Note: the PDK is modified. The flow below ran on ASAP7 with modified .lib files, in which the cells' delays, pin capacitances and power were randomly rescaled. The results are therefore not those of the original ASAP7. The other PDK files (.lef, .gds, wire RC) are unchanged.

File: src/rtl/frame_sequencer_pkg.sv
// Shared frame geometry, bus widths and sequencer state encodings for frame_sequencer.
package frame_sequencer_pkg;

    localparam int FRAME_WIDTH  = 8;
    localparam int FRAME_HEIGHT = 4;
    localparam int LOC_SIZE     = 8;
    localparam int WORD_SIZE    = 8;
    localparam int PIXEL_SIZE   = 24;

    typedef enum logic [2:0] {
        SEQ_IDLE     = 3'd0,
        SEQ_STREAM   = 3'd1,
        SEQ_FLUSH    = 3'd2,
        SEQ_RPT_SET  = 3'd3,
        SEQ_RPT_WAIT = 3'd4,
        SEQ_RPT_OUT  = 3'd5,
        SEQ_DONE     = 3'd6
    } seq_state_t;

endpackage

File: src/rtl/frame_sequencer_raster_counter.sv
// Raster x/y counter: advances on enable, wraps x at row end, and parks on the last pixel of the frame.
module raster_counter
    import frame_sequencer_pkg::*;
#(
    parameter int W = FRAME_WIDTH,
    parameter int H = FRAME_HEIGHT
) (
    input  logic                clk,
    input  logic                reset,
    input  logic                clear,
    input  logic                en,
    output logic [LOC_SIZE-1:0] x,
    output logic [LOC_SIZE-1:0] y,
    output logic                last
);

    assign last = (x == LOC_SIZE'(W - 1)) && (y == LOC_SIZE'(H - 1));

    // Holding at the last pixel keeps the final coordinate visible through the flush.
    always_ff @(posedge clk or posedge reset) begin
        if (reset) begin
            x <= '0;
            y <= '0;
        end else if (clear) begin
            x <= '0;
            y <= '0;
        end else if (en && !last) begin
            if (x == LOC_SIZE'(W - 1)) begin
                x <= '0;
                y <= y + LOC_SIZE'(1);
            end else begin
                x <= x + LOC_SIZE'(1);
            end
        end
    end

endmodule

File: src/rtl/frame_sequencer.sv
// Frame sequencer: streams one frame into the detection datapath, flushes it, then sweeps
// object centroids. The report sweep is compiled in only when FRAME_SEQ_REPORT_EN is defined.
module frame_sequencer
    import frame_sequencer_pkg::*;
#(
    parameter int FRAME_W      = FRAME_WIDTH,
    parameter int FRAME_H      = FRAME_HEIGHT,
    parameter int FLUSH_CYCLES = 2 * FRAME_WIDTH + 8,
    parameter int LOOKUP_LAT   = 2
) (
    input  logic                  clk,
    input  logic                  reset,
    input  logic                  start,
    input  logic                  in_valid,
    output logic                  in_ready,
    input  logic [PIXEL_SIZE-1:0] in_data,
    output logic                  pipe_en,
    output logic [LOC_SIZE-1:0]   pipe_x,
    output logic [LOC_SIZE-1:0]   pipe_y,
    output logic [PIXEL_SIZE-1:0] pipe_data,
    input  logic [WORD_SIZE-1:0]  num_labels,
    output logic [WORD_SIZE-1:0]  obj_id,
    input  logic [LOC_SIZE-1:0]   obj_x,
    input  logic [LOC_SIZE-1:0]   obj_y,
    output logic                  rpt_valid,
    input  logic                  rpt_ready,
    output logic [WORD_SIZE-1:0]  rpt_id,
    output logic [LOC_SIZE-1:0]   rpt_x,
    output logic [LOC_SIZE-1:0]   rpt_y,
    output logic                  busy,
    output logic                  done
);

    localparam int FLUSH_W = $clog2(FLUSH_CYCLES + 1);

    seq_state_t            state;
    logic [FLUSH_W-1:0]    flush_cnt;
    logic [PIXEL_SIZE-1:0] data_hold;
    logic                  accept;
    logic                  last_pixel;
    logic                  clear_xy;

    assign in_ready  = (state == SEQ_STREAM);
    assign accept    = in_ready && in_valid;
    assign pipe_en   = accept || (state == SEQ_FLUSH);
    assign pipe_data = (state == SEQ_FLUSH) ? '0 : (accept ? in_data : data_hold);
    assign busy      = (state != SEQ_IDLE) && (state != SEQ_DONE);
    assign clear_xy  = start && !busy;

    raster_counter #(
        .W(FRAME_W),
        .H(FRAME_H)
    ) u_raster (
        .clk  (clk),
        .reset(reset),
        .clear(clear_xy),
        .en   (accept),
        .x    (pipe_x),
        .y    (pipe_y),
        .last (last_pixel)
    );

    // Idle cycles replay the last accepted pixel; the flush zeroes it.
    always_ff @(posedge clk or posedge reset) begin
        if (reset) begin
            data_hold <= '0;
        end else if (accept) begin
            data_hold <= in_data;
        end else if (state == SEQ_FLUSH) begin
            data_hold <= '0;
        end
    end

`ifdef FRAME_SEQ_REPORT_EN
    localparam int LAT_W = $clog2(LOOKUP_LAT + 1);

    logic [WORD_SIZE-1:0] labels;
    logic [LAT_W-1:0]     lat_cnt;

    assign rpt_valid = (state == SEQ_RPT_OUT);
`else
    logic unused_rpt_inputs;

    assign unused_rpt_inputs = ^{num_labels, obj_x, obj_y, rpt_ready};
    assign rpt_valid = 1'b0;
    assign obj_id    = '0;
    assign rpt_id    = '0;
    assign rpt_x     = '0;
    assign rpt_y     = '0;
`endif

    always_ff @(posedge clk or posedge reset) begin
        if (reset) begin
            state     <= SEQ_IDLE;
            flush_cnt <= '0;
            done      <= 1'b0;
`ifdef FRAME_SEQ_REPORT_EN
            obj_id    <= '0;
            labels    <= '0;
            lat_cnt   <= '0;
            rpt_id    <= '0;
            rpt_x     <= '0;
            rpt_y     <= '0;
`endif
        end else begin
            done <= 1'b0;
            case (state)
                SEQ_IDLE, SEQ_DONE: begin
                    if (start) begin
                        state <= SEQ_STREAM;
`ifdef FRAME_SEQ_REPORT_EN
                        obj_id <= '0;
`endif
                    end
                end
                SEQ_STREAM: begin
                    if (accept && last_pixel) begin
                        state     <= SEQ_FLUSH;
                        flush_cnt <= FLUSH_W'(FLUSH_CYCLES - 1);
                    end
                end
                SEQ_FLUSH: begin
                    if (flush_cnt == '0) begin
`ifdef FRAME_SEQ_REPORT_EN
                        labels <= num_labels;
                        if (num_labels != '0) begin
                            state  <= SEQ_RPT_SET;
                            obj_id <= obj_id + WORD_SIZE'(1);
                        end else begin
                            state <= SEQ_DONE;
                            done  <= 1'b1;
                        end
`else
                        state <= SEQ_DONE;
                        done  <= 1'b1;
`endif
                    end else begin
                        flush_cnt <= flush_cnt - FLUSH_W'(1);
                    end
                end
`ifdef FRAME_SEQ_REPORT_EN
                SEQ_RPT_SET: begin
                    lat_cnt <= LAT_W'(LOOKUP_LAT);
                    state   <= SEQ_RPT_WAIT;
                end
                // Capturing as the count expires keeps each report at LOOKUP_LAT+2 cycles.
                SEQ_RPT_WAIT: begin
                    if (lat_cnt <= LAT_W'(1)) begin
                        rpt_id <= obj_id;
                        rpt_x  <= obj_x;
                        rpt_y  <= obj_y;
                        state  <= SEQ_RPT_OUT;
                    end else begin
                        lat_cnt <= lat_cnt - LAT_W'(1);
                    end
                end
                SEQ_RPT_OUT: begin
                    if (rpt_ready) begin
                        if (obj_id < labels) begin
                            state  <= SEQ_RPT_SET;
                            obj_id <= obj_id + WORD_SIZE'(1);
                        end else begin
                            state <= SEQ_DONE;
                            done  <= 1'b1;
                        end
                    end
                end
`endif
                default: state <= SEQ_IDLE;
            endcase
        end
    end

endmodule

File: config.mk
export PLATFORM = asap7
export DESIGN_NAME = frame_sequencer
export DESIGN_NICKNAME = d
export VERILOG_FILES = /design/src/rtl/frame_sequencer_pkg.sv /design/src/rtl/frame_sequencer_raster_counter.sv /design/src/rtl/frame_sequencer.sv
export SDC_FILE = /design/constraint.sdc
export NUM_CORES = 1
export LEC_CHECK = 0
export BUFFER_PORTS_ARGS = -buffer_cell BUFx2_ASAP7_75t_R
export CAP_MARGIN = 10
export CORE_ASPECT_RATIO = 1.4
export CORE_UTILIZATION = 52
export CORNER = TC
export CTS_BUF_LIST = BUFx4_ASAP7_75t_R BUFx8_ASAP7_75t_R
export DETAILED_ROUTE_END_ITERATION = 10
export PLACE_DENSITY = 0.84
export SYNTH_ARGS = -nofsm -noshare
export SYNTH_HDL_FRONTEND = slang
export SYNTH_SLANG_ARGS = --single-unit
export TC_NLDM_LIB_FILES = /design/modified/asap7sc7p5t_AO_RVT_TT_nldm_211120.lib /design/modified/asap7sc7p5t_INVBUF_RVT_TT_nldm_220122.lib /design/modified/asap7sc7p5t_OA_RVT_TT_nldm_211120.lib /design/modified/asap7sc7p5t_SIMPLE_RVT_TT_nldm_211120.lib /design/modified/asap7sc7p5t_SEQ_RVT_TT_nldm_220123.lib
File: constraint.sdc
# times in ps, capacitances in fF
create_clock -name clk -period 305 [get_ports clk]
set_input_delay 45.75 -clock clk [delete_from_list [all_inputs] [get_ports clk]]
set_output_delay 45.75 -clock clk [all_outputs]
set_load 1 [all_outputs]
File: asap7_excerpts/config.mk
# Some lines of asap7/config.mk
# A value set with ?= is a default, which the design's own settings replace.
export DONT_USE_CELLS          = *x1p*_ASAP7* *xp*_ASAP7*
export DONT_USE_CELLS          += SDF* ICG*
export MIN_ROUTING_LAYER       ?= M2
export MIN_CLK_ROUTING_LAYER   ?= M4
export MAX_ROUTING_LAYER       ?= M7
File: asap7_excerpts/tech.lef
# Some lines of asap7/lef/asap7_tech_1x_201209.lef
LAYER M1
  TYPE ROUTING ;
  DIRECTION VERTICAL ;
  PITCH 0.036 ;
  WIDTH 0.018 ;
END M1
LAYER M2
  TYPE ROUTING ;
  DIRECTION HORIZONTAL ;
  WIDTH 0.018 ;
  PITCH 0.045 0.036 ;
END M2
LAYER M3
  TYPE ROUTING ;
  DIRECTION VERTICAL ;
  PITCH 0.036 ;
  WIDTH 0.018 ;
END M3
LAYER M4
  TYPE ROUTING ;
  DIRECTION HORIZONTAL ;
  PITCH 0.048 ;
  WIDTH 0.024 ;
END M4
LAYER M5
  TYPE ROUTING ;
  DIRECTION VERTICAL ;
  PITCH 0.048 ;
  WIDTH 0.024 ;
END M5
LAYER M6
  TYPE ROUTING ;
  DIRECTION HORIZONTAL ;
  PITCH 0.064 ;
  WIDTH 0.032 ;
END M6
LAYER M7
  TYPE ROUTING ;
  DIRECTION VERTICAL ;
  PITCH 0.064 ;
  WIDTH 0.032 ;
  TYPE ROUTING ;
  DIRECTION VERTICAL ;
END M7
# Some lines of asap7/lef/asap7sc7p5t_28_R_1x_220121a.lef
SITE asap7sc7p5t
  CLASS CORE ;
  SIZE 0.054 BY 0.270 ;
END asap7sc7p5t
File: asap7_excerpts/setRC.tcl
# Some lines of asap7/setRC.tcl
# Resistance in kohm and capacitance in fF, per um of wire. Final timing uses extracted values instead.
set_layer_rc -layer M2 -resistance 4.62311E-02 -capacitance 1.84542E-01
set_layer_rc -layer M3 -resistance 3.63251E-02 -capacitance 1.53955E-01
set_layer_rc -layer M4 -resistance 2.03083E-02 -capacitance 1.89434E-01
set_layer_rc -layer M5 -resistance 1.93005E-02 -capacitance 1.71593E-01
set_layer_rc -layer M6 -resistance 1.18619E-02 -capacitance 1.76146E-01
set_layer_rc -layer M7 -resistance 1.25311E-02 -capacitance 1.47030E-01
set_wire_rc -signal -resistance 3.23151E-02 -capacitance 1.73323E-01
set_wire_rc -clock -resistance 5.13971E-02 -capacitance 1.44549E-01
File: asap7_excerpts/modified/cells.lib
/* modified .lib (not the original values) */
/* An excerpt, not the whole library; the values are the modified ones that the flow read. Cells:
   for some kinds of gate, the type with the most instances after synthesis (run 1). Some cells of
   the worst setup path after layout (run 1) are included. Delay tables are given for some arcs of
   that path, cut to the rows and columns near its slews and loads. Where several tables fit an
   arc's edges, the slowest sets its delay; tables that set no delay on this path are left out. The
   other tables are samples, cut to their first index points. All files have the units and
   conditions of the first. Everything else is left out. */
/* /design/modified/asap7sc7p5t_AO_RVT_TT_nldm_211120.lib (modified) */
library (asap7sc7p5t_AO_RVT_TT_nldm_211120) {
  delay_model : table_lookup;
  capacitive_load_unit (1,ff);
  leakage_power_unit : "1pW";
  time_unit : "1ps";
  voltage_unit : "1V";
  nom_voltage : 0.7;
  lu_table_template (delay_template_7x7_x1) {
    variable_1 : input_net_transition;
    variable_2 : total_output_net_capacitance;
  }
  power_lut_template (power_template_7x7_x1) {
    variable_1 : input_transition_time;
    variable_2 : total_output_net_capacitance;
  }
  cell (AO21x1_ASAP7_75t_R) {
    area : 0.08748;
    leakage_power () {
      value : 80.0798;
    }
    pin (Y) {
      direction : output;
      function : "(A1 * A2) + (B)";
      timing () {
        related_pin : "B";
        timing_sense : positive_unate;
        timing_type : combinational;
        when : "(!A1 * A2)";
        cell_fall (delay_template_7x7_x1) {
          index_1 ("10, 20, 40");
          index_2 ("0.72, 1.44");
          values ( \
            "15.4409, 17.5769", \
            "17.2322, 19.354", \
            "20.2592, 22.4526" \
          );
        }
      }
      internal_power () {
        related_pin : "B";
        when : "(!A1 * !A2)";
        rise_power (power_template_7x7_x1) {
          index_1 ("5, 10, 20");
          index_2 ("0.72, 1.44, 2.88");
          values ( \
            "0.136447, 0.14192, 0.146401", \
            "0.130831, 0.135995, 0.14064", \
            "0.125329, 0.129681, 0.135543" \
          );
        }
      }
    }
    pin (A1) {
      direction : input;
      capacitance : 0.561585;
    }
    pin (A2) {
      direction : input;
      capacitance : 0.57572;
    }
    pin (B) {
      direction : input;
      capacitance : 0.576444;
    }
  }
}
/* /design/modified/asap7sc7p5t_INVBUF_RVT_TT_nldm_220122.lib (modified) */
library (asap7sc7p5t_INVBUF_RVT_TT_nldm_211120) {
  lu_table_template (delay_template_7x7_x1) {
    variable_1 : input_net_transition;
    variable_2 : total_output_net_capacitance;
  }
  power_lut_template (power_template_7x7_x1) {
    variable_1 : input_transition_time;
    variable_2 : total_output_net_capacitance;
  }
  cell (BUFx2_ASAP7_75t_R) {
    area : 0.0729;
    leakage_power () {
      value : 70.9415;
    }
    pin (Y) {
      direction : output;
      function : "A";
      internal_power () {
        related_pin : "A";
        rise_power (power_template_7x7_x1) {
          index_1 ("5, 10, 20");
          index_2 ("1.44, 2.88");
          values ( \
            "0.19291, 0.202135", \
            "0.188864, 0.197324", \
            "0.180443, 0.185843" \
          );
        }
      }
    }
    pin (A) {
      direction : input;
      capacitance : 0.683877;
    }
  }
  cell (BUFx3_ASAP7_75t_R) {
    area : 0.08748;
    pin (Y) {
      direction : output;
      function : "A";
      timing () {
        related_pin : "A";
        timing_sense : positive_unate;
        timing_type : combinational;
        cell_fall (delay_template_7x7_x1) {
          index_1 ("5, 10");
          index_2 ("1.44, 2.88");
          values ( \
            "15.3083, 17.3574", \
            "16.8663, 18.9211" \
          );
        }
      }
    }
    pin (A) {
      direction : input;
      capacitance : 0.805875;
    }
  }
  cell (INVx1_ASAP7_75t_R) {
    area : 0.04374;
    leakage_power () {
      value : 25.5794;
    }
    pin (Y) {
      direction : output;
      function : "!A";
      timing () {
        related_pin : "A";
        timing_sense : negative_unate;
        timing_type : combinational;
        cell_rise (delay_template_7x7_x1) {
          index_1 ("5, 10");
          index_2 ("0.72, 1.44");
          values ( \
            "3.868, 5.5111", \
            "4.87164, 6.5049" \
          );
        }
      }
    }
    pin (A) {
      direction : input;
      capacitance : 0.812106;
    }
  }
}
/* /design/modified/asap7sc7p5t_OA_RVT_TT_nldm_211120.lib (modified) */
library (asap7sc7p5t_OA_RVT_TT_nldm_211120) {
  lu_table_template (delay_template_7x7_x1) {
    variable_1 : input_net_transition;
    variable_2 : total_output_net_capacitance;
  }
  cell (OAI21x1_ASAP7_75t_R) {
    area : 0.11664;
    leakage_power () {
      value : 92.4561;
    }
    pin (Y) {
      direction : output;
      function : "(!A1 * !A2) + (!B)";
      timing () {
        related_pin : "A1";
        timing_sense : negative_unate;
        timing_type : combinational;
        cell_rise (delay_template_7x7_x1) {
          index_1 ("5, 10, 20");
          index_2 ("0.72, 1.44, 2.88");
          values ( \
            "7.85202, 10.0179, 14.3163", \
            "9.00494, 11.1925, 15.5181", \
            "11.3964, 13.6975, 18.0381" \
          );
        }
      }
    }
    pin (A1) {
      direction : input;
      capacitance : 1.23476;
    }
    pin (A2) {
      direction : input;
      capacitance : 1.05727;
    }
    pin (B) {
      direction : input;
      capacitance : 1.38827;
    }
  }
}
/* /design/modified/asap7sc7p5t_SIMPLE_RVT_TT_nldm_211120.lib (modified) */
library (asap7sc7p5t_SIMPLE_RVT_TT_nldm_211120) {
  lu_table_template (delay_template_7x7_x1) {
    variable_1 : input_net_transition;
    variable_2 : total_output_net_capacitance;
  }
  cell (AND3x1_ASAP7_75t_R) {
    area : 0.08748;
    leakage_power () {
      value : 88.6688;
    }
    pin (Y) {
      direction : output;
      function : "(A * B * C)";
      timing () {
        related_pin : "A";
        timing_sense : positive_unate;
        timing_type : combinational;
        cell_fall (delay_template_7x7_x1) {
          index_1 ("10, 20, 40");
          index_2 ("0.72, 1.44, 2.88");
          values ( \
            "13.4462, 15.7277, 19.9185", \
            "16.298, 18.5993, 22.8071", \
            "20.2418, 22.6479, 26.964" \
          );
        }
      }
    }
    pin (A) {
      direction : input;
      capacitance : 0.790272;
    }
    pin (B) {
      direction : input;
      capacitance : 0.74104;
    }
    pin (C) {
      direction : input;
      capacitance : 0.740069;
    }
  }
  cell (NAND2x1_ASAP7_75t_R) {
    area : 0.08748;
    leakage_power () {
      value : 58.3907;
    }
    pin (Y) {
      direction : output;
      function : "(!A) + (!B)";
    }
    pin (A) {
      direction : input;
      capacitance : 1.0595;
    }
    pin (B) {
      direction : input;
      capacitance : 1.05965;
    }
  }
  cell (NAND2x2_ASAP7_75t_R) {
    area : 0.1458;
    pin (Y) {
      direction : output;
      function : "(!A) + (!B)";
      timing () {
        related_pin : "A";
        timing_sense : negative_unate;
        timing_type : combinational;
        cell_fall (delay_template_7x7_x1) {
          index_1 ("20, 40, 80");
          index_2 ("2.88, 5.76");
          values ( \
            "11.3398, 15.2488", \
            "14.0784, 18.6739", \
            "17.6608, 23.5403" \
          );
        }
      }
    }
    pin (A) {
      direction : input;
      capacitance : 2.05659;
    }
    pin (B) {
      direction : input;
      capacitance : 2.18229;
    }
  }
  cell (NOR2x1_ASAP7_75t_R) {
    area : 0.08748;
    leakage_power () {
      value : 35.287;
    }
    pin (Y) {
      direction : output;
      function : "(!A * !B)";
      timing () {
        related_pin : "A";
        timing_sense : negative_unate;
        timing_type : combinational;
        cell_rise (delay_template_7x7_x1) {
          index_1 ("5, 10, 20");
          index_2 ("0.72, 1.44, 2.88");
          values ( \
            "8.9263, 11.6247, 16.9406", \
            "10.3724, 13.0921, 18.4357", \
            "12.6685, 15.6948, 21.067" \
          );
        }
      }
    }
    pin (A) {
      direction : input;
      capacitance : 1.09148;
    }
    pin (B) {
      direction : input;
      capacitance : 1.10873;
    }
  }
  cell (OR3x2_ASAP7_75t_R) {
    area : 0.10206;
    pin (Y) {
      direction : output;
      function : "(A) + (B) + (C)";
      timing () {
        related_pin : "B";
        timing_sense : positive_unate;
        timing_type : combinational;
        cell_fall (delay_template_7x7_x1) {
          index_1 ("5, 10, 20, 40");
          index_2 ("2.88, 5.76, 11.52, 23.04");
          values ( \
            "29.1823, 34.2176, 42.5836, 57.608", \
            "30.0737, 35.1029, 43.4975, 58.5193", \
            "31.8784, 36.918, 45.3239, 60.3518", \
            "35.5631, 40.5954, 48.9597, 63.9808" \
          );
        }
      }
    }
    pin (A) {
      direction : input;
      capacitance : 0.703837;
    }
    pin (B) {
      direction : input;
      capacitance : 0.655823;
    }
    pin (C) {
      direction : input;
      capacitance : 0.690759;
    }
  }
  cell (OR4x1_ASAP7_75t_R) {
    area : 0.10206;
    leakage_power () {
      value : 75.5029;
    }
    pin (Y) {
      direction : output;
      function : "(A) + (B) + (C) + (D)";
    }
    pin (A) {
      direction : input;
      capacitance : 0.709448;
    }
    pin (B) {
      direction : input;
      capacitance : 0.656707;
    }
    pin (C) {
      direction : input;
      capacitance : 0.651855;
    }
    pin (D) {
      direction : input;
      capacitance : 0.675006;
    }
  }
  cell (TIEHIx1_ASAP7_75t_R) {
    area : 0.04374;
    leakage_power () {
      value : 0.36827;
    }
    pin (H) {
      direction : output;
      function : "1";
    }
  }
  cell (XNOR2x1_ASAP7_75t_R) {
    area : 0.17496;
    leakage_power () {
      value : 113.851;
    }
    pin (Y) {
      direction : output;
      function : "(A * B) + (!A * !B)";
      timing () {
        related_pin : "A";
        timing_sense : positive_unate;
        timing_type : combinational;
        when : "B";
        cell_rise (delay_template_7x7_x1) {
          index_1 ("5, 10, 20");
          index_2 ("0.72, 1.44");
          values ( \
            "12.3892, 13.7858", \
            "13.3119, 14.6471", \
            "15.3239, 16.6525" \
          );
        }
      }
    }
    pin (A) {
      direction : input;
      capacitance : 2.05141;
    }
    pin (B) {
      direction : input;
      capacitance : 2.04707;
    }
  }
}
/* /design/modified/asap7sc7p5t_SEQ_RVT_TT_nldm_220123.lib (modified) */
library (asap7sc7p5t_SEQ_RVT_TT_nldm_220123) {
  lu_table_template (delay_template_7x7) {
    variable_1 : input_net_transition;
    variable_2 : total_output_net_capacitance;
  }
  power_lut_template (passive_power_template_7x1) {
    variable_1 : input_transition_time;
  }
  cell (DFFASRHQNx1_ASAP7_75t_R) {
    area : 0.37908;
    leakage_power () {
      value : 150.049;
    }
    pin (QN) {
      direction : output;
      function : "IQN";
      timing () {
        related_pin : "CLK";
        timing_sense : non_unate;
        timing_type : rising_edge;
        cell_rise (delay_template_7x7) {
          index_1 ("10, 20, 40, 80");
          index_2 ("1.44, 2.88, 5.76");
          values ( \
            "44.2287, 50.7151, 61.4372", \
            "46.7919, 53.2714, 63.9897", \
            "51.0199, 57.5077, 68.2291", \
            "57.0258, 63.5136, 74.2349" \
          );
        }
      }
    }
    pin (CLK) {
      direction : input;
      capacitance : 0.518447;
      internal_power () {
        when : "(!D * !RESETN * !SETN * !QN)";
        rise_power (passive_power_template_7x1) {
          index_1 ("5, 10, 20");
          values ( \
            "0.277695, 0.274672, 0.269597" \
          );
        }
      }
    }
    pin (D) {
      direction : input;
      capacitance : 0.62908;
    }
    pin (RESETN) {
      direction : input;
      capacitance : 0.828565;
    }
    pin (SETN) {
      direction : input;
      capacitance : 1.20898;
    }
    ff (IQN,IQNN) {
      clear : "!SETN";
      clocked_on : "CLK";
      next_state : "!D";
      preset : "!RESETN";
    }
  }
}
(results with the modified .lib)
# [Word level (Yosys, flattened, before mapping)]
# Cells that the tools add are included.
[classes] add_sub_neg=3 eq_ne=10 n_mux=19 reduce_logical=20
[ops] cell="two-way mux 24 bit" n=4
[ops] cell="two-way mux 8 bit" n=6
[ops] cell="adder 8 x 1 -> 8 bit (second input constant)" n=2
[ops] cell="two-way mux 5 bit" n=2
[ops] cell="case mux 5 bit (2 select lines)" n=1
[ops] cell="two-way mux 3 bit" n=3
[ops] cell="case mux 3 bit (3 select lines)" n=1
[ops] cell="== test 8 x 2 -> 1 bit (second input constant)" n=1
[ops] cell="== test 8 x 3 -> 1 bit (second input constant)" n=1
[ops] cell="nonzero test 2 bit" n=4
[ops] cell="logical AND 1 bit" n=6
[ops] cell="AND reduction 3 bit" n=2
[ops] cell="logical NOT 5 bit" n=1
[ops] cell="subtractor 5 x 1 -> 5 bit (second input constant)" n=1
[ops] cell="!= test 2 x 1 -> 1 bit (second input constant)" n=2
[ops] cell="!= test 2 bit (second input constant)" n=2
[ops] cell="== test 3 x 1 -> 1 bit (second input constant)" n=1
[ops] cell="== test 3 x 2 -> 1 bit (second input constant)" n=1
[ops] cell="== test 3 bit (second input constant)" n=1
[ops] cell="logical NOT 3 bit" n=1
[ops] cell="!= test 3 bit (second input constant)" n=1
[ops] cell="nonzero test 3 bit" n=1
[ops] cell="logical NOT 1 bit" n=2
[ops] cell="two-way mux 1 bit" n=2
[ops] cell="3 further kinds" n=3
[word_totals] register_bits=49 in_bits=53 out_inout_bits=77 elab_cells=58

# [Logic depth before layout (Yosys ltp)]
# Gate-level depths: netlist (run 1).
[depth] ltp_word=6 mapped_depth=7 mapped_depth_nobuf=5

# [Cells and area by module]
# A second synthesis (run 1) with hierarchy kept.
[unflattened] hier_cells=296 hier_area_um2=41.815
[by_module_without_submodules] mod="frame_sequencer" n_inst=1 cells_each=201 area_per_inst_um2=28.518 seq_area_each_um2=12.510
[by_module_without_submodules] mod="raster_counter" n_inst=1 cells_each=95 area_per_inst_um2=13.297 seq_area_each_um2=6.065

# [Worst setup path after synthesis (run 1)]
# Ideal clock, no wire load.
[synth_timing] path_type="register to output" start="reg state[2]" end="out pipe_data[10]" arrival_ps=192.1 required_time_ps=259.2 path_slack_ps=67.1 stages_incl_launch_ff=7 n_path_buf=2 path_cell_list="DFFASRHQNx1 > NAND2x2 > OR3x1 > BUFx6f > BUFx3 > AND3x1 > AO21x1"
[synth_between] elab_chain_cells=4 elab_cells_between_ends=5 classes_between="2 x eq/ne; 2 x mux; 1 x reduce/logical"
[synth_rtl] element="start: declaration" line_no="frame_sequencer.sv:36" rtl="seq_state_t state;"
[synth_rtl] element="start signal: assignment" line_no="frame_sequencer.sv:94" rtl="state <= SEQ_IDLE;"
[synth_rtl] element="start signal: assignment" line_no="frame_sequencer.sv:110" rtl="state <= SEQ_STREAM;"
[synth_rtl] element="start signal: assignment" line_no="frame_sequencer.sv:118" rtl="state <= SEQ_FLUSH;"
[synth_rtl] element="== test 3 x 1 -> 1 bit" line_no="frame_sequencer.sv:43" rtl="assign in_ready = (state == SEQ_STREAM);"
[synth_rtl] element="logical AND 1 bit" line_no="frame_sequencer.sv:44" rtl="assign accept = in_ready && in_valid;"
[synth_rtl] element="two-way mux 24 bit" line_no="frame_sequencer.sv:46" rtl="assign pipe_data = (state == SEQ_FLUSH) ? '0 : (accept ? in_data : data_hold);"
[synth_rtl] element="two-way mux 24 bit *" line_no="frame_sequencer.sv:46"
[synth_rtl] element="end: declaration" line_no="frame_sequencer.sv:20" rtl="output logic [PIXEL_SIZE-1:0] pipe_data,"
# Mark *: on every way between the ends. The rest lies on a longest branch, timed or not.

# [Worst setup path in the final report (run 1)]
[layout_timing] start="reg state[2]" end="out pipe_data[17]"
# The elaborated chain is that of the path after synthesis.

# [The excerpt's cells in the synthesized netlist (run 1)]
[synth_cells_by_type] cell_type="AO21x1" n=54 total_area_um2=4.724
[synth_cells_by_type] cell_type="DFFASRHQNx1" n=49 total_area_um2=18.575
[synth_cells_by_type] cell_type="INVx1" n=48 total_area_um2=2.100
[synth_cells_by_type] cell_type="BUFx2" n=38 total_area_um2=2.770
[synth_cells_by_type] cell_type="AND3x1" n=30 total_area_um2=2.624
[synth_cells_by_type] cell_type="OR4x1" n=9 total_area_um2=0.919
[synth_cells_by_type] cell_type="NAND2x1" n=8 total_area_um2=0.700
[synth_cells_by_type] cell_type="OAI21x1" n=6 total_area_um2=0.700
[synth_cells_by_type] cell_type="NOR2x1" n=6 total_area_um2=0.525
[synth_cells_by_type] cell_type="XNOR2x1" n=4 total_area_um2=0.700
[synth_cells_by_type] cell_type="BUFx3" n=4 total_area_um2=0.350
[synth_cells_by_type] cell_type="NAND2x2" n=1 total_area_um2=0.146
[synth_cells_by_type] cell_type="OR3x2" n=1 total_area_um2=0.102
[synth_cells_by_type] cell_type="TIEHIx1" n=1 total_area_um2=0.044
[synth_cells_by_type] cell_type="types not in the excerpt (22)" n=60 total_area_um2=6.969
[synth_cells_by_type] cell_type="all cells" n=319 total_area_um2=41.947

# [Slew, load and delay along the final worst setup path (run 1)]
# Loads are pin plus wire capacitance. Wire resistance can move a delay away from a plain table lookup.
[layout_launch] path_type="register to output" launch_clock_arrival_ps=54.5
[layout_path_arcs] cell_type="DFFASRHQNx1" arc="CLK to QN" edges="rise to rise" wire_delay_in_ps=0.0 input_transition_ps=26.2 fanout=4 load_cap_fF=5.33 arc_delay_ps=63.2
[layout_path_arcs] cell_type="NAND2x2" arc="A to Y" edges="rise to fall" wire_delay_in_ps=0.9 input_transition_ps=47.1 fanout=3 load_cap_fF=3.85 arc_delay_ps=16.2
[layout_path_arcs] cell_type="OR3x2" arc="B to Y" edges="fall to fall" wire_delay_in_ps=0.4 input_transition_ps=18.9 fanout=7 load_cap_fF=10.02 arc_delay_ps=42.1
[layout_path_arcs] cell_type="BUFx6f" arc="A to Y" edges="fall to fall" wire_delay_in_ps=1.0 input_transition_ps=36.0 fanout=7 load_cap_fF=8.15 arc_delay_ps=26.9
[layout_path_arcs] cell_type="AND3x1" arc="A to Y" edges="fall to fall" wire_delay_in_ps=1.2 input_transition_ps=15.3 fanout=2 load_cap_fF=1.43 arc_delay_ps=17.1
[layout_path_arcs] cell_type="AO21x1" arc="B to Y" edges="fall to fall" wire_delay_in_ps=0.2 input_transition_ps=12.1 fanout=1 load_cap_fF=1.06 arc_delay_ps=16.8
[layout_path_arcs] cell_type="BUFx3" arc="A to Y" edges="fall to fall" wire_delay_in_ps=0.1 input_transition_ps=8.9 fanout=1 load_cap_fF=1.16 arc_delay_ps=16.1
[layout_path_end] arrival_ps=256.8 required_time_ps=259.2 path_slack_ps=2.5

(results with the modified .lib)
==> reports/results.ini, run 1 <==
[cts]
cts_sinks = 49
hold_buffers = 0
numCtsBuffers = 5
root_buffer = BUFx4
clkLatencyLatePin_ps = 55
cts.htree.levels = 2
cts_buffer_depth = 2
tritoncts = built
clk_pin_slew_ps = 26

[die]
die_area_um2 = 121
coreArea_um2 = 79.6
initial_core_util_pct = 52.7
die_x_um = 9.59
io_pins = 130
die_h_um = 12.6
row_count = 39

[timing]
rsz0062_at_grt = true
setup_tns_ps = 0
worst_pin_slew_ps = 108
setup_viol = 0
max_freq_mhz = 3310
hold_violations = 0
fin_crit_sh_pct = 99.2
relSlewSlack_pct = 66.2
skew_ps = 4.71
layout_min_cycle_time_ps = 303
drv_slew = 0

[grt]
globalRouteOverflowTotal = 0
grt_use_total_pct = 8.23
grt_max_degree = 35
grt_pass1_vias = 2901
grt_pass1_wl_mm = 1.30

[finish]
fin_util_pct = 65.1
final_cell_count_no_fill = 522
fillCellCount = 434
syn_to_final_growth_pct = 23.6
layout-drive-gt1-share_pct = 28.8
num_antenna_cells = 0
fin_nets = 496

[worst_setup_path]
cp-end-kind = primary output
r2r-end = u_raster.y[0]
critPathLaunchType = flip-flop
required_ps = 259
critPathArrivalTime_ps = 257
crit_fanout = 7
r2r_start = state[2]
ff2ff_setup_slack_ps = 68
crit_start = state[2]
r2r_cells = 6
path_class = flip-flop to primary output

[logic_synthesis]
yosysUniqueCellTypes = 36
avgSynthCellArea_um2 = 0.131
synth-compound-area-share_pct = 17.3
netlist_area_um2 = 41.9
synth_xor_area_share_pct = 3.58
synth_comb_area_leader = simple AND/OR/NAND/NOR gates
yosysSeqAreaShare_pct = 44.3
synth-seq-cells = 49
syn_inst = 319
synthSimpleGateAreaFrac_pct = 20.6
synthAdderAreaFrac_pct = 0
yosys_warnings = 1

[route]
via_per_inst = 6.06
vias = 3165
wl_um = 826
drt_iter0_markers = 42
ant_nets = 0
drc = 0
dr.pass1.iters = 2
wl_per_cell_um = 1.58

[power_and_ir_drop]
fin_total_pwr_mw = 0.663
ir_drop_mv = 5.05
intPower_mw = 0.427
leakage_nw = 22.6
power_switching_mw = 0.235
powerDensity_nw_per_um2 = 12800
comb_power_share_pct = 43.2
p_sw_share_pct = 35.5
pwr-share-seq_pct = 39.6
clkPwrFrac_pct = 17.2

[hold_path]
hold_start = in_data[4]
whs_path_depth = 2
worstHoldPathType = input port to flip-flop
hold_end = data_hold[4]

[place]
dp_cells = 505
place.detailed.hpwl_um = 614
numPortBuffers = 71
place_congestion = 0.545

[outcome]
status = completed

[job]
drv_cap = 0

[cells in the mapped netlist]
master / n / area share [%]
AND2x2: 8 / 1.7
NOR2x1: 6 / 1.3
AOI22x1: 2 / 0.70
AND4x1: 3 / 0.73
BUFx3: 4 / 0.83
OR3x2: 1 / 0.24
NAND3x1: 1 / 0.38
AO32x1: 1 / 0.28
AND3x2: 2 / 0.49
AND2x4: 3 / 1.0
XNOR2x1: 4 / 1.7
BUFx2: 38 / 6.6
OR5x1: 2 / 0.56
OR3x1: 7 / 1.5
AO21x1: 54 / 11
OR2x2: 4 / 0.83
AO21x2: 4 / 0.97
XOR2x2: 2 / 0.76
TIEHIx1: 1 / 0.10
TIELOx1: 1 / 0.10
NAND2x2: 1 / 0.35
NAND2x1: 8 / 1.7
AND5x1: 1 / 0.28
OA21x2: 2 / 0.49
DFFASRHQNx1: 49 / 44
INVx1: 48 / 5.0
OAI21x1: 6 / 1.7
AND3x1: 30 / 6.3
AND5x2: 1 / 0.70
OA211x2: 2 / 0.56
BUFx4f: 2 / 0.56
XNOR2x2: 3 / 1.1
OR4x1: 9 / 2.2
AOI21x1: 5 / 1.4
AND3x4: 1 / 0.49
BUFx6f: 3 / 1.0
[timing repair]
action,4_1_cts,5_1_grt
endpoints found under the hold margin,0,0
pin swaps,0,24
setup buffers,3,3
gates resized for setup,5,31
gates cloned,1,2
setup endpoints to repair,24,24
[kinds of logic after synthesis]
group | after synthesis
AOI/OAI and AO/OA | 76
xor gates and xnor gates | 9
buffers and inverters | 95
DFF | 49
other | 2
and+or+nand+nor | 88
[per-layer routing]
layer	track usage [%]	routed length, um
M6	0	0
M3	18.0	441
M5	3.85	52
M4	3.09	87
M7	0	0
M2	15.2	245
[cell usage in the layout (no fill, tap or decap), types with 3 or more instances in the layout]
cell and instances:
BUFx3 31, AO21x1 54, AND4x1 3, AND2x4 3
NAND2x1 8, OR2x2 3, TIELOx1 33, XNOR2x2 3
AO21x2 4, XNOR2x1 4, TIEHIx1 49, BUFx4 8
BUFx2 47, INVx1 48, AND3x1 30, OR4x1 9
DFFASRHQNx1 49, OAI21x1 6, AOI21x1 5, AND2x2 8
NOR2x1 5, OR3x1 6, BUFx6f 6
[worst max-delay path: stages, from the launching register on]
cell         delay [ps]
DFFASRHQNx1          63
NAND2x2              16
OR3x2                42
BUFx6f               27
AND3x1               17
AO21x1               17
BUFx3                16
[flip-flops by register name, indices dropped and copies added (netlist names)]
name        cells
data_hold      24
u_raster.x      8
u_raster.y      8
flush_cnt       5
state           3
done            1
[how the worst max path moves through the flow]
stage | endpoint | slack [ps] | cells past startpoint
3_5_place_dp | pipe_data[23] | 41 | 5
4_1_cts | pipe_data[23] | 0.4 | 6
2_1_floorplan | pipe_data[10] | 67 | 6
5_1_grt | pipe_data[6] | -5 | 6
3_3_place_gp | pipe_data[3] | 43 | 5
6_report | pipe_data[17] | 2 | 6
[metrics by stage]
stage	hold WS (ps)	instance area [um2]	worst slack, ps
after floorplan	46.6	45.4	67.1
after CTS	6.01	50.9	0.397
after detailed placement	49.7	49.6	40.8
final	6.92	51.9	2.47
after global placement	48.1	49.6	42.5
after global routing	4.14	51.9	-5.01
[layout make-up]
| type | count | area [um2] | area share, % |
|---|---|---|---|
| timing repair buffer | 84 | 7.01 | 13.5 |
| tie | 82 | 3.59 | 6.92 |
| inverter | 48 | 2.10 | 4.05 |
| tap | 78 | 2.27 | 4.39 |
| sequential | 49 | 18.6 | 35.8 |
| multi-input combinational | 173 | 17.5 | 33.7 |
| clock buffer | 8 | 0.816 | 1.57 |
[power groups by stage]
| stage | Combinational (mW) | Clock [mW] | Sequential (mW) |
|---|---|---|---|
| 6_report | 0.286 | 0.114 | 0.262 |
| 5_1_grt | 0.299 | 0.121 | 0.266 |
| 3_3_place_gp | 0.263 | 0 | 0.268 |
| 4_1_cts | 0.271 | 0.116 | 0.262 |
| 3_5_place_dp | 0.266 | 0 | 0.268 |
| 2_1_floorplan | 0.210 | 0 | 0.262 |
No activity file was read; power rests on OpenSTA's default activity.
==> inputs of run 2 (changes only) <==
CORE_UTILIZATION = 56   (was 52)
PLACE_DENSITY = 0.9   (was 0.84)
clock period = 370 ps   (was 305 ps; I/O delays follow)
(results with the modified .lib)
==> run 2 against run 1 <==
  * Global-route usage increased by 0.33 points
  * Highest routed layer unchanged
  * Die area decreased by 5.8%
  * Register-to-register slack better by 46 ps
  * Core utilization grew 4.0 points
  * Critical endpoint is now pipe_data[0]
  * Sequential cell count unchanged
  * Sequential power fell by 17%
  * Non-clock buffer count decreased by 11
  * Final cell count down 3.1%
  * Clock skew decreased by 1.3 ps
==> reports/results.ini, run 2 (synthesized netlist as in run 1, its figures left out) <==
[die]
coreArea_um2 = 72.3  ; was 79.6 um2
io_pins = 130  ; unchanged
die_area_um2 = 114  ; was 121 um2
die_x_um = 9.31  ; was 9.59 um
die_h_um = 12.2  ; was 12.6 um
row_count = 37  ; was 39
initial_core_util_pct = 58.0  ; was 52.7%

[hold_path]
worstHoldPathType = input port to flip-flop  ; unchanged
whs_path_depth = 2  ; unchanged
hold_start = in_data[21]  ; was in_data[4]
hold_end = data_hold[21]  ; was data_hold[4]

[route]
vias = 3014  ; was 3,165
ant_nets = 0  ; unchanged
dr_wl_m4_um = 81  ; was 87 um
dr.pass1.iters = 3  ; was 2
wl_m3_um = 403  ; was 441 um
drc = 0  ; unchanged
wl_um = 781  ; was 826 um
drt_iter0_markers = 40  ; was 42
drt-m2-wl_um = 233  ; was 245 um
via_per_inst = 5.96  ; was 6.06
wl_per_cell_um = 1.54  ; was 1.58 um

[grt]
grt_pass1_wl_mm = 1.28  ; was 1.30 mm
grt_max_degree = 51  ; was 35
grt_use_total_pct = 8.56  ; was 8.23%
grt_pass1_vias = 2926  ; was 2,901
globalRouteOverflowTotal = 0  ; unchanged

[finish]
reg.largest.list = data_hold (24), u_raster.x (8), u_raster.y (8)  ; unchanged
fin_nets = 485  ; was 496
top_register = data_hold  ; unchanged
fillCellCount = 425  ; was 434
final_cell_mix = BUFx2, AO21x1, DFFASRHQNx1, TIEHIx1, INVx1  ; was AO21x1, DFFASRHQNx1, TIEHIx1, INVx1, BUFx2
largest_reg_flops = 24  ; unchanged
num_antenna_cells = 0  ; unchanged
final_common_cell = BUFx2  ; was AO21x1
layout-drive-gt1-share_pct = 26.4  ; was 28.8%
fin_util_pct = 69.1  ; was 65.1%
syn_to_final_growth_pct = 19.2  ; was 23.6%

[timing]
setup_viol = 0  ; unchanged
layout_min_cycle_time_ps = 354
relSlewSlack_pct = 52.9  ; was 66.2%
hold_violations = 0  ; unchanged
worst_pin_slew_ps = 151  ; was 108 ps
max_freq_mhz = 2820
skew_ps = 3.37  ; was 4.71 ps
setup_tns_ps = 0  ; unchanged
fin_crit_sh_pct = 95.8
rsz0062_at_grt = false  ; was true
drv_slew = 0  ; unchanged

[cts]
hold_buffers = 0  ; unchanged
cts_resized = 0  ; was 5
tritoncts = built  ; unchanged
numCtsBuffers = 5  ; unchanged
clkLatencyLatePin_ps = 54  ; was 55 ps
clk_pin_slew_ps = 25  ; was 26 ps
root_buffer = BUFx4  ; unchanged
cts_sinks = 49  ; unchanged
cts.htree.levels = 2  ; unchanged
cts_buffer_depth = 2  ; unchanged
cts_setup_buffers = 0  ; was 3

[place]
place.detailed.hpwl_um = 616  ; was 614 um
place_congestion = 0.551  ; was 0.545
numPortBuffers = 71  ; unchanged

[worst_setup_path]
r2r_start = state[2]  ; unchanged
r2r_cells = 5  ; was 6
ff2ff_setup_slack_ps = 115  ; was 68 ps
crit_fanout = 50  ; was 7
required_ps = 315  ; was 259 ps
critPathLaunchType = flip-flop  ; unchanged
critical-path-slowest-cell = AND2x2  ; was DFFASRHQNx1
path_class = flip-flop to primary output  ; unchanged
r2r-end = u_raster.y[2]  ; was u_raster.y[0]
critPathArrivalTime_ps = 299  ; was 257 ps
max_stage_delay_ps = 75  ; was 63 ps
path_buf_inv = 1  ; was 2
crit_family = simple AND/OR/NAND/NOR gates  ; unchanged
cp-end-kind = primary output  ; unchanged
path_cells = NAND2x2 -> NOR2x1 -> AND2x2 -> AO21x1 -> BUFx2  ; was NAND2x2 -> OR3x2 -> BUFx6f -> AND3x1 -> AO21x1 -> BUFx3

[power_and_ir_drop]
ir_drop_mv = 2.69  ; was 5.05 mV
power_switching_mw = 0.193  ; was 0.235 mW
intPower_mw = 0.324  ; was 0.427 mW
leakage_nw = 21.0  ; was 22.6 nW
clkPwrFrac_pct = 15.9  ; was 17.2%
powerDensity_nw_per_um2 = 10300  ; was 12,800 nW/um2
pwr-share-seq_pct = 42.1  ; was 39.6%
p_sw_share_pct = 37.3  ; was 35.5%
comb_power_share_pct = 42.0  ; was 43.2%

[outcome]
status = completed  ; unchanged

[job]
drv_cap = 0  ; unchanged

-- run 2: area by class of cell --
cell class              count  area [um2]  share of cell area (%)
clock buffers               5       0.510                    1.02
clock inverters             2       0.131                   0.263
inverters                  48        2.10                    4.20
multi-input cells         173        17.4                    34.8
flip-flops and latches     49        18.6                    37.2
well taps                  74        2.16                    4.32
tie cells                  82        3.59                    7.18
repair buffers             73        5.53                    11.1
-- run 2: power by group through the flow --
stage                     Clock, mW  Sequential [mW]  Combinational, mW
after floorplan                   0            0.216              0.173
after global placement            0            0.220              0.213
after detailed placement          0            0.222              0.217
after CTS                    0.0832            0.218              0.218
after global routing         0.0878            0.220              0.228
final                        0.0820            0.217              0.217
-- run 2: worst max path at each step --
| stage | from | endpoint | slack (ps) | cells after the start |
|---|---|---|---|---|
| 2_1_floorplan | state[2] | pipe_data[10] | 122 | 6 |
| 3_3_place_gp | state[2] | pipe_data[12] | 87 | 5 |
| 3_5_place_dp | state[2] | pipe_data[14] | 85 | 5 |
| 4_1_cts | state[2] | pipe_data[14] | 22 | 5 |
| 5_1_grt | state[2] | pipe_data[0] | 6 | 5 |
| 6_report | state[2] | pipe_data[0] | 16 | 5 |
-- run 2: worst reg2reg max path: stages (launching register included) --
cell and delay [ps]:
DFFASRHQNx1 70, NAND2x2 17, NOR2x1 23, AND2x2 75, AND4x1 45, AO21x2 12
-- run 2: stage by stage --
stage	cell area [um2]	cells	hold WS, ps	total power [mW]	setup slack [ps]
global route	50.0	506	12.0	0.537	5.96
floorplan	45.4	399	46.6	0.389	122
global placement	49.1	498	48.2	0.434	86.7
finish	50.0	506	16.1	0.517	15.6
CTS	50.0	506	15.6	0.518	21.7
detailed placement	49.3	499	48.6	0.439	84.8
-- run 2: per-layer routing --
| layer | up-vias | GRT usage, % | part of all wire [%] |
|---|---|---|---|
| M5 | 0 | 4.38 | 7.9 |
| M3 | 220 | 18.2 | 52 |
| M4 | 68 | 3.30 | 10 |
| M7 | - | 0 | 0 |
| M1 | 1155 | - | - |
| M6 | 0 | 0 | 0 |
| M2 | 1571 | 16.1 | 30 |
==> inputs of run 3 (changes only) <==
--- a/config.mk
+++ b/config.mk
@@ -13,4 +13,5 @@
 export CTS_BUF_LIST = BUFx4_ASAP7_75t_R BUFx8_ASAP7_75t_R
 export DETAILED_ROUTE_END_ITERATION = 10
+export HOLD_SLACK_MARGIN = 12.0
 export PLACE_DENSITY = 0.9
 export SYNTH_ARGS = -nofsm -noshare
==> constraint.sdc (replaced) <==
# times in ps, capacitances in fF
create_clock -name clk -period 370 [get_ports clk]
set_input_delay 18.5 -clock clk [delete_from_list [all_inputs] [get_ports clk]]
set_output_delay 18.5 -clock clk [all_outputs]
set_load 1 [all_outputs]
(results with the modified .lib)
==> run 3 against run 2 <==
  * Global-route usage increased by 1.6 points
  * Combinational power increased by 13%
  * Die area unchanged
  * Non-clock buffer count increased by 68
  * Design area increased by 10%
  * Clock-buffer cell count increased by 2
  * Critical path depth unchanged
  * Largest power group is now combinational logic
==> reports/results.ini, run 3 (synthesized netlist as in run 1, its figures left out) <==
[finish]
syn_to_final_growth_pct = 31.3  ; was 19.2%
layout-drive-gt1-share_pct = 36.4  ; was 26.4%
fillCellCount = 334  ; was 425
final_common_cell = BUFx2  ; unchanged
final_area_um2 = 55.1  ; was 50.0 um2
reg.largest.list = data_hold (24), u_raster.x (8), u_raster.y (8)  ; unchanged
fin_nets = 553  ; was 485
top_register = data_hold  ; unchanged
num_antenna_cells = 0  ; unchanged
fin_util_pct = 76.2  ; was 69.1%
largest_reg_flops = 24  ; unchanged
final_cell_mix = BUFx2, AO21x1, DFFASRHQNx1, TIEHIx1, INVx1  ; unchanged

[power_and_ir_drop]
ir_drop_mv = 2.91  ; was 2.69 mV
powerDensity_nw_per_um2 = 10100  ; was 10,300 nW/um2
p_sw_share_pct = 36.3  ; was 37.3%
pwr-share-seq_pct = 39.2  ; was 42.1%
leakage_nw = 23.6  ; was 21.0 nW
comb_power_share_pct = 44.0  ; was 42.0%
power_switching_mw = 0.201  ; was 0.193 mW
clkPwrFrac_pct = 16.8  ; was 15.9%
intPower_mw = 0.354  ; was 0.324 mW

[timing]
drv_slew = 0  ; unchanged
fin_crit_sh_pct = 86.8  ; was 95.8%
setup_tns_ps = 0  ; unchanged
relSlewSlack_pct = 51.1  ; was 52.9%
rsz0062_at_grt = false  ; unchanged
hold_ws_ps = 13.7  ; was 16.1 ps
max_freq_mhz = 3120  ; was 2820 MHz
layout_min_cycle_time_ps = 321  ; was 354 ps
worst_pin_slew_ps = 156  ; was 151 ps
skew_ps = 3.65  ; was 3.37 ps
hold_violations = 0  ; unchanged
setup_viol = 0  ; unchanged

[route]
wl_um = 929  ; was 781 um
wl_per_cell_um = 1.62  ; was 1.54 um
via_per_inst = 5.93  ; was 5.96
dr.pass1.iters = 4  ; was 3
drc = 0  ; unchanged
vias = 3404  ; was 3,014
ant_nets = 0  ; unchanged
drt_iter0_markers = 40  ; unchanged

[cts]
root_buffer = BUFx4  ; unchanged
numCtsBuffers = 5  ; unchanged
cts_resized = 0  ; unchanged
cts_sinks = 49  ; unchanged
tritoncts = built  ; unchanged
cts_setup_buffers = 0  ; unchanged
clk_pin_slew_ps = 25  ; about the same
cts.htree.levels = 2  ; unchanged
clkLatencyLatePin_ps = 55  ; was 54 ps
hold_buffers = 66  ; was 0
cts_buffer_depth = 2  ; unchanged

[worst_setup_path]
path_buf_inv = 1  ; unchanged
critPathArrivalTime_ps = 302  ; was 299 ps
required_ps = 352  ; was 315 ps
crit_start = state[2]  ; unchanged
crit_fanout = 50  ; unchanged
r2r_cells = 5  ; unchanged
path_cells = NAND2x2 -> NOR2x1 -> AND2x2 -> AO21x1 -> BUFx2  ; unchanged
r2r_start = state[2]  ; unchanged
cp-end-kind = primary output  ; unchanged
max_stage_delay_ps = 77  ; was 75 ps
crit_family = simple AND/OR/NAND/NOR gates  ; unchanged
critPathLaunchType = flip-flop  ; unchanged
crit_cells = 5  ; unchanged
critical-path-slowest-cell = AND2x2  ; unchanged
path_class = flip-flop to primary output  ; unchanged

[grt]
grt_pass1_wl_mm = 1.50  ; was 1.28 mm
grt_pass1_vias = 3217  ; was 2,926
globalRouteOverflowTotal = 0  ; unchanged
grt_max_degree = 51  ; unchanged
grt_use_total_pct = 10.1  ; was 8.56%

[die]
initial_core_util_pct = 58.0  ; unchanged
die_x_um = 9.31  ; unchanged
die_area_um2 = 114  ; unchanged
die_h_um = 12.2  ; unchanged
io_pins = 130  ; unchanged
coreArea_um2 = 72.3  ; unchanged
row_count = 37  ; unchanged

[place]
place_congestion = 0.564  ; was 0.551
place.detailed.hpwl_um = 616  ; about the same
place_area_um2 = 49.3  ; unchanged
numPortBuffers = 71  ; unchanged

[outcome]
status = completed  ; unchanged

[job]
drv_cap = 0  ; unchanged

[hold_path]
hold_start = in_data[8]  ; was in_data[21]
whs_path_depth = 4  ; was 2
worstHoldPathType = input port to flip-flop  ; unchanged

-- run 3: cell types whose count changed in the layout (fill, tap and decap cells not counted), sizes merged --
cell / previous run / this run
BUF: 78 / 148
INV: 50 / 48
-- run 3: area by class of cell --
class	instances	area (um2)	share of cell area, %
flip-flops and latches	49	18.6	33.7
multi-input cells	173	17.4	31.6
repair buffers	141	10.5	19.0
tie cells	82	3.59	6.51
well taps	74	2.16	3.92
inverters	48	2.10	3.81
clock buffers	7	0.787	1.43
-- run 3: worst paths after layout --
kind	endpoint	slack, ps
min in group asynchronous	u_raster.y[6]	14
setup reg to reg	data_hold[14]	112
hold / removal	data_hold[8]	14
setup / recovery	pipe_data[15]	49
hold reg to reg	flush_cnt[1]	49
max in group asynchronous	flush_cnt[2]	281
-- run 3: power by group through the flow --
stage          combinational (mW)  clock [mW]  sequential [mW]
5_1_grt                     0.255      0.0981            0.220
3_5_place_dp                0.218           0            0.221
4_1_cts                     0.241      0.0945            0.217
6_report                    0.245      0.0931            0.218
2_1_floorplan               0.173           0            0.216
3_3_place_gp                0.214           0            0.220
-- run 3: worst register-to-register path, delay by kind of cell (launching register included) --
kind / cells / stage delay (ps)
and+or+nand+nor: 3 / 116
DFF: 1 / 70
AOI/OAI and AO/OA: 1 / 42
buffers and inverters: 1 / 17
-- run 3: metrics by stage --
stage / power, mW / cells / setup slack [ps]
after global placement: 0.434 / 498 / 120
final: 0.556 / 574 / 49.0
after CTS: 0.552 / 572 / 61.4
after detailed placement: 0.439 / 499 / 117
after floorplan: 0.389 / 399 / 156
after global routing: 0.573 / 574 / 41.7
-- run 3: layer usage --
| layer | vias up | global-route usage [%] | wire length, um |
|---|---|---|---|
| M2 | 1785 | 19.3 | 266 |
| M7 | - | 0 | 0 |
| M5 | 0 | 3.53 | 49 |
| M4 | 67 | 2.90 | 92 |
| M3 | 261 | 23.3 | 519 |
| M6 | 0 | 0 | 0 |
| M1 | 1291 | - | - |
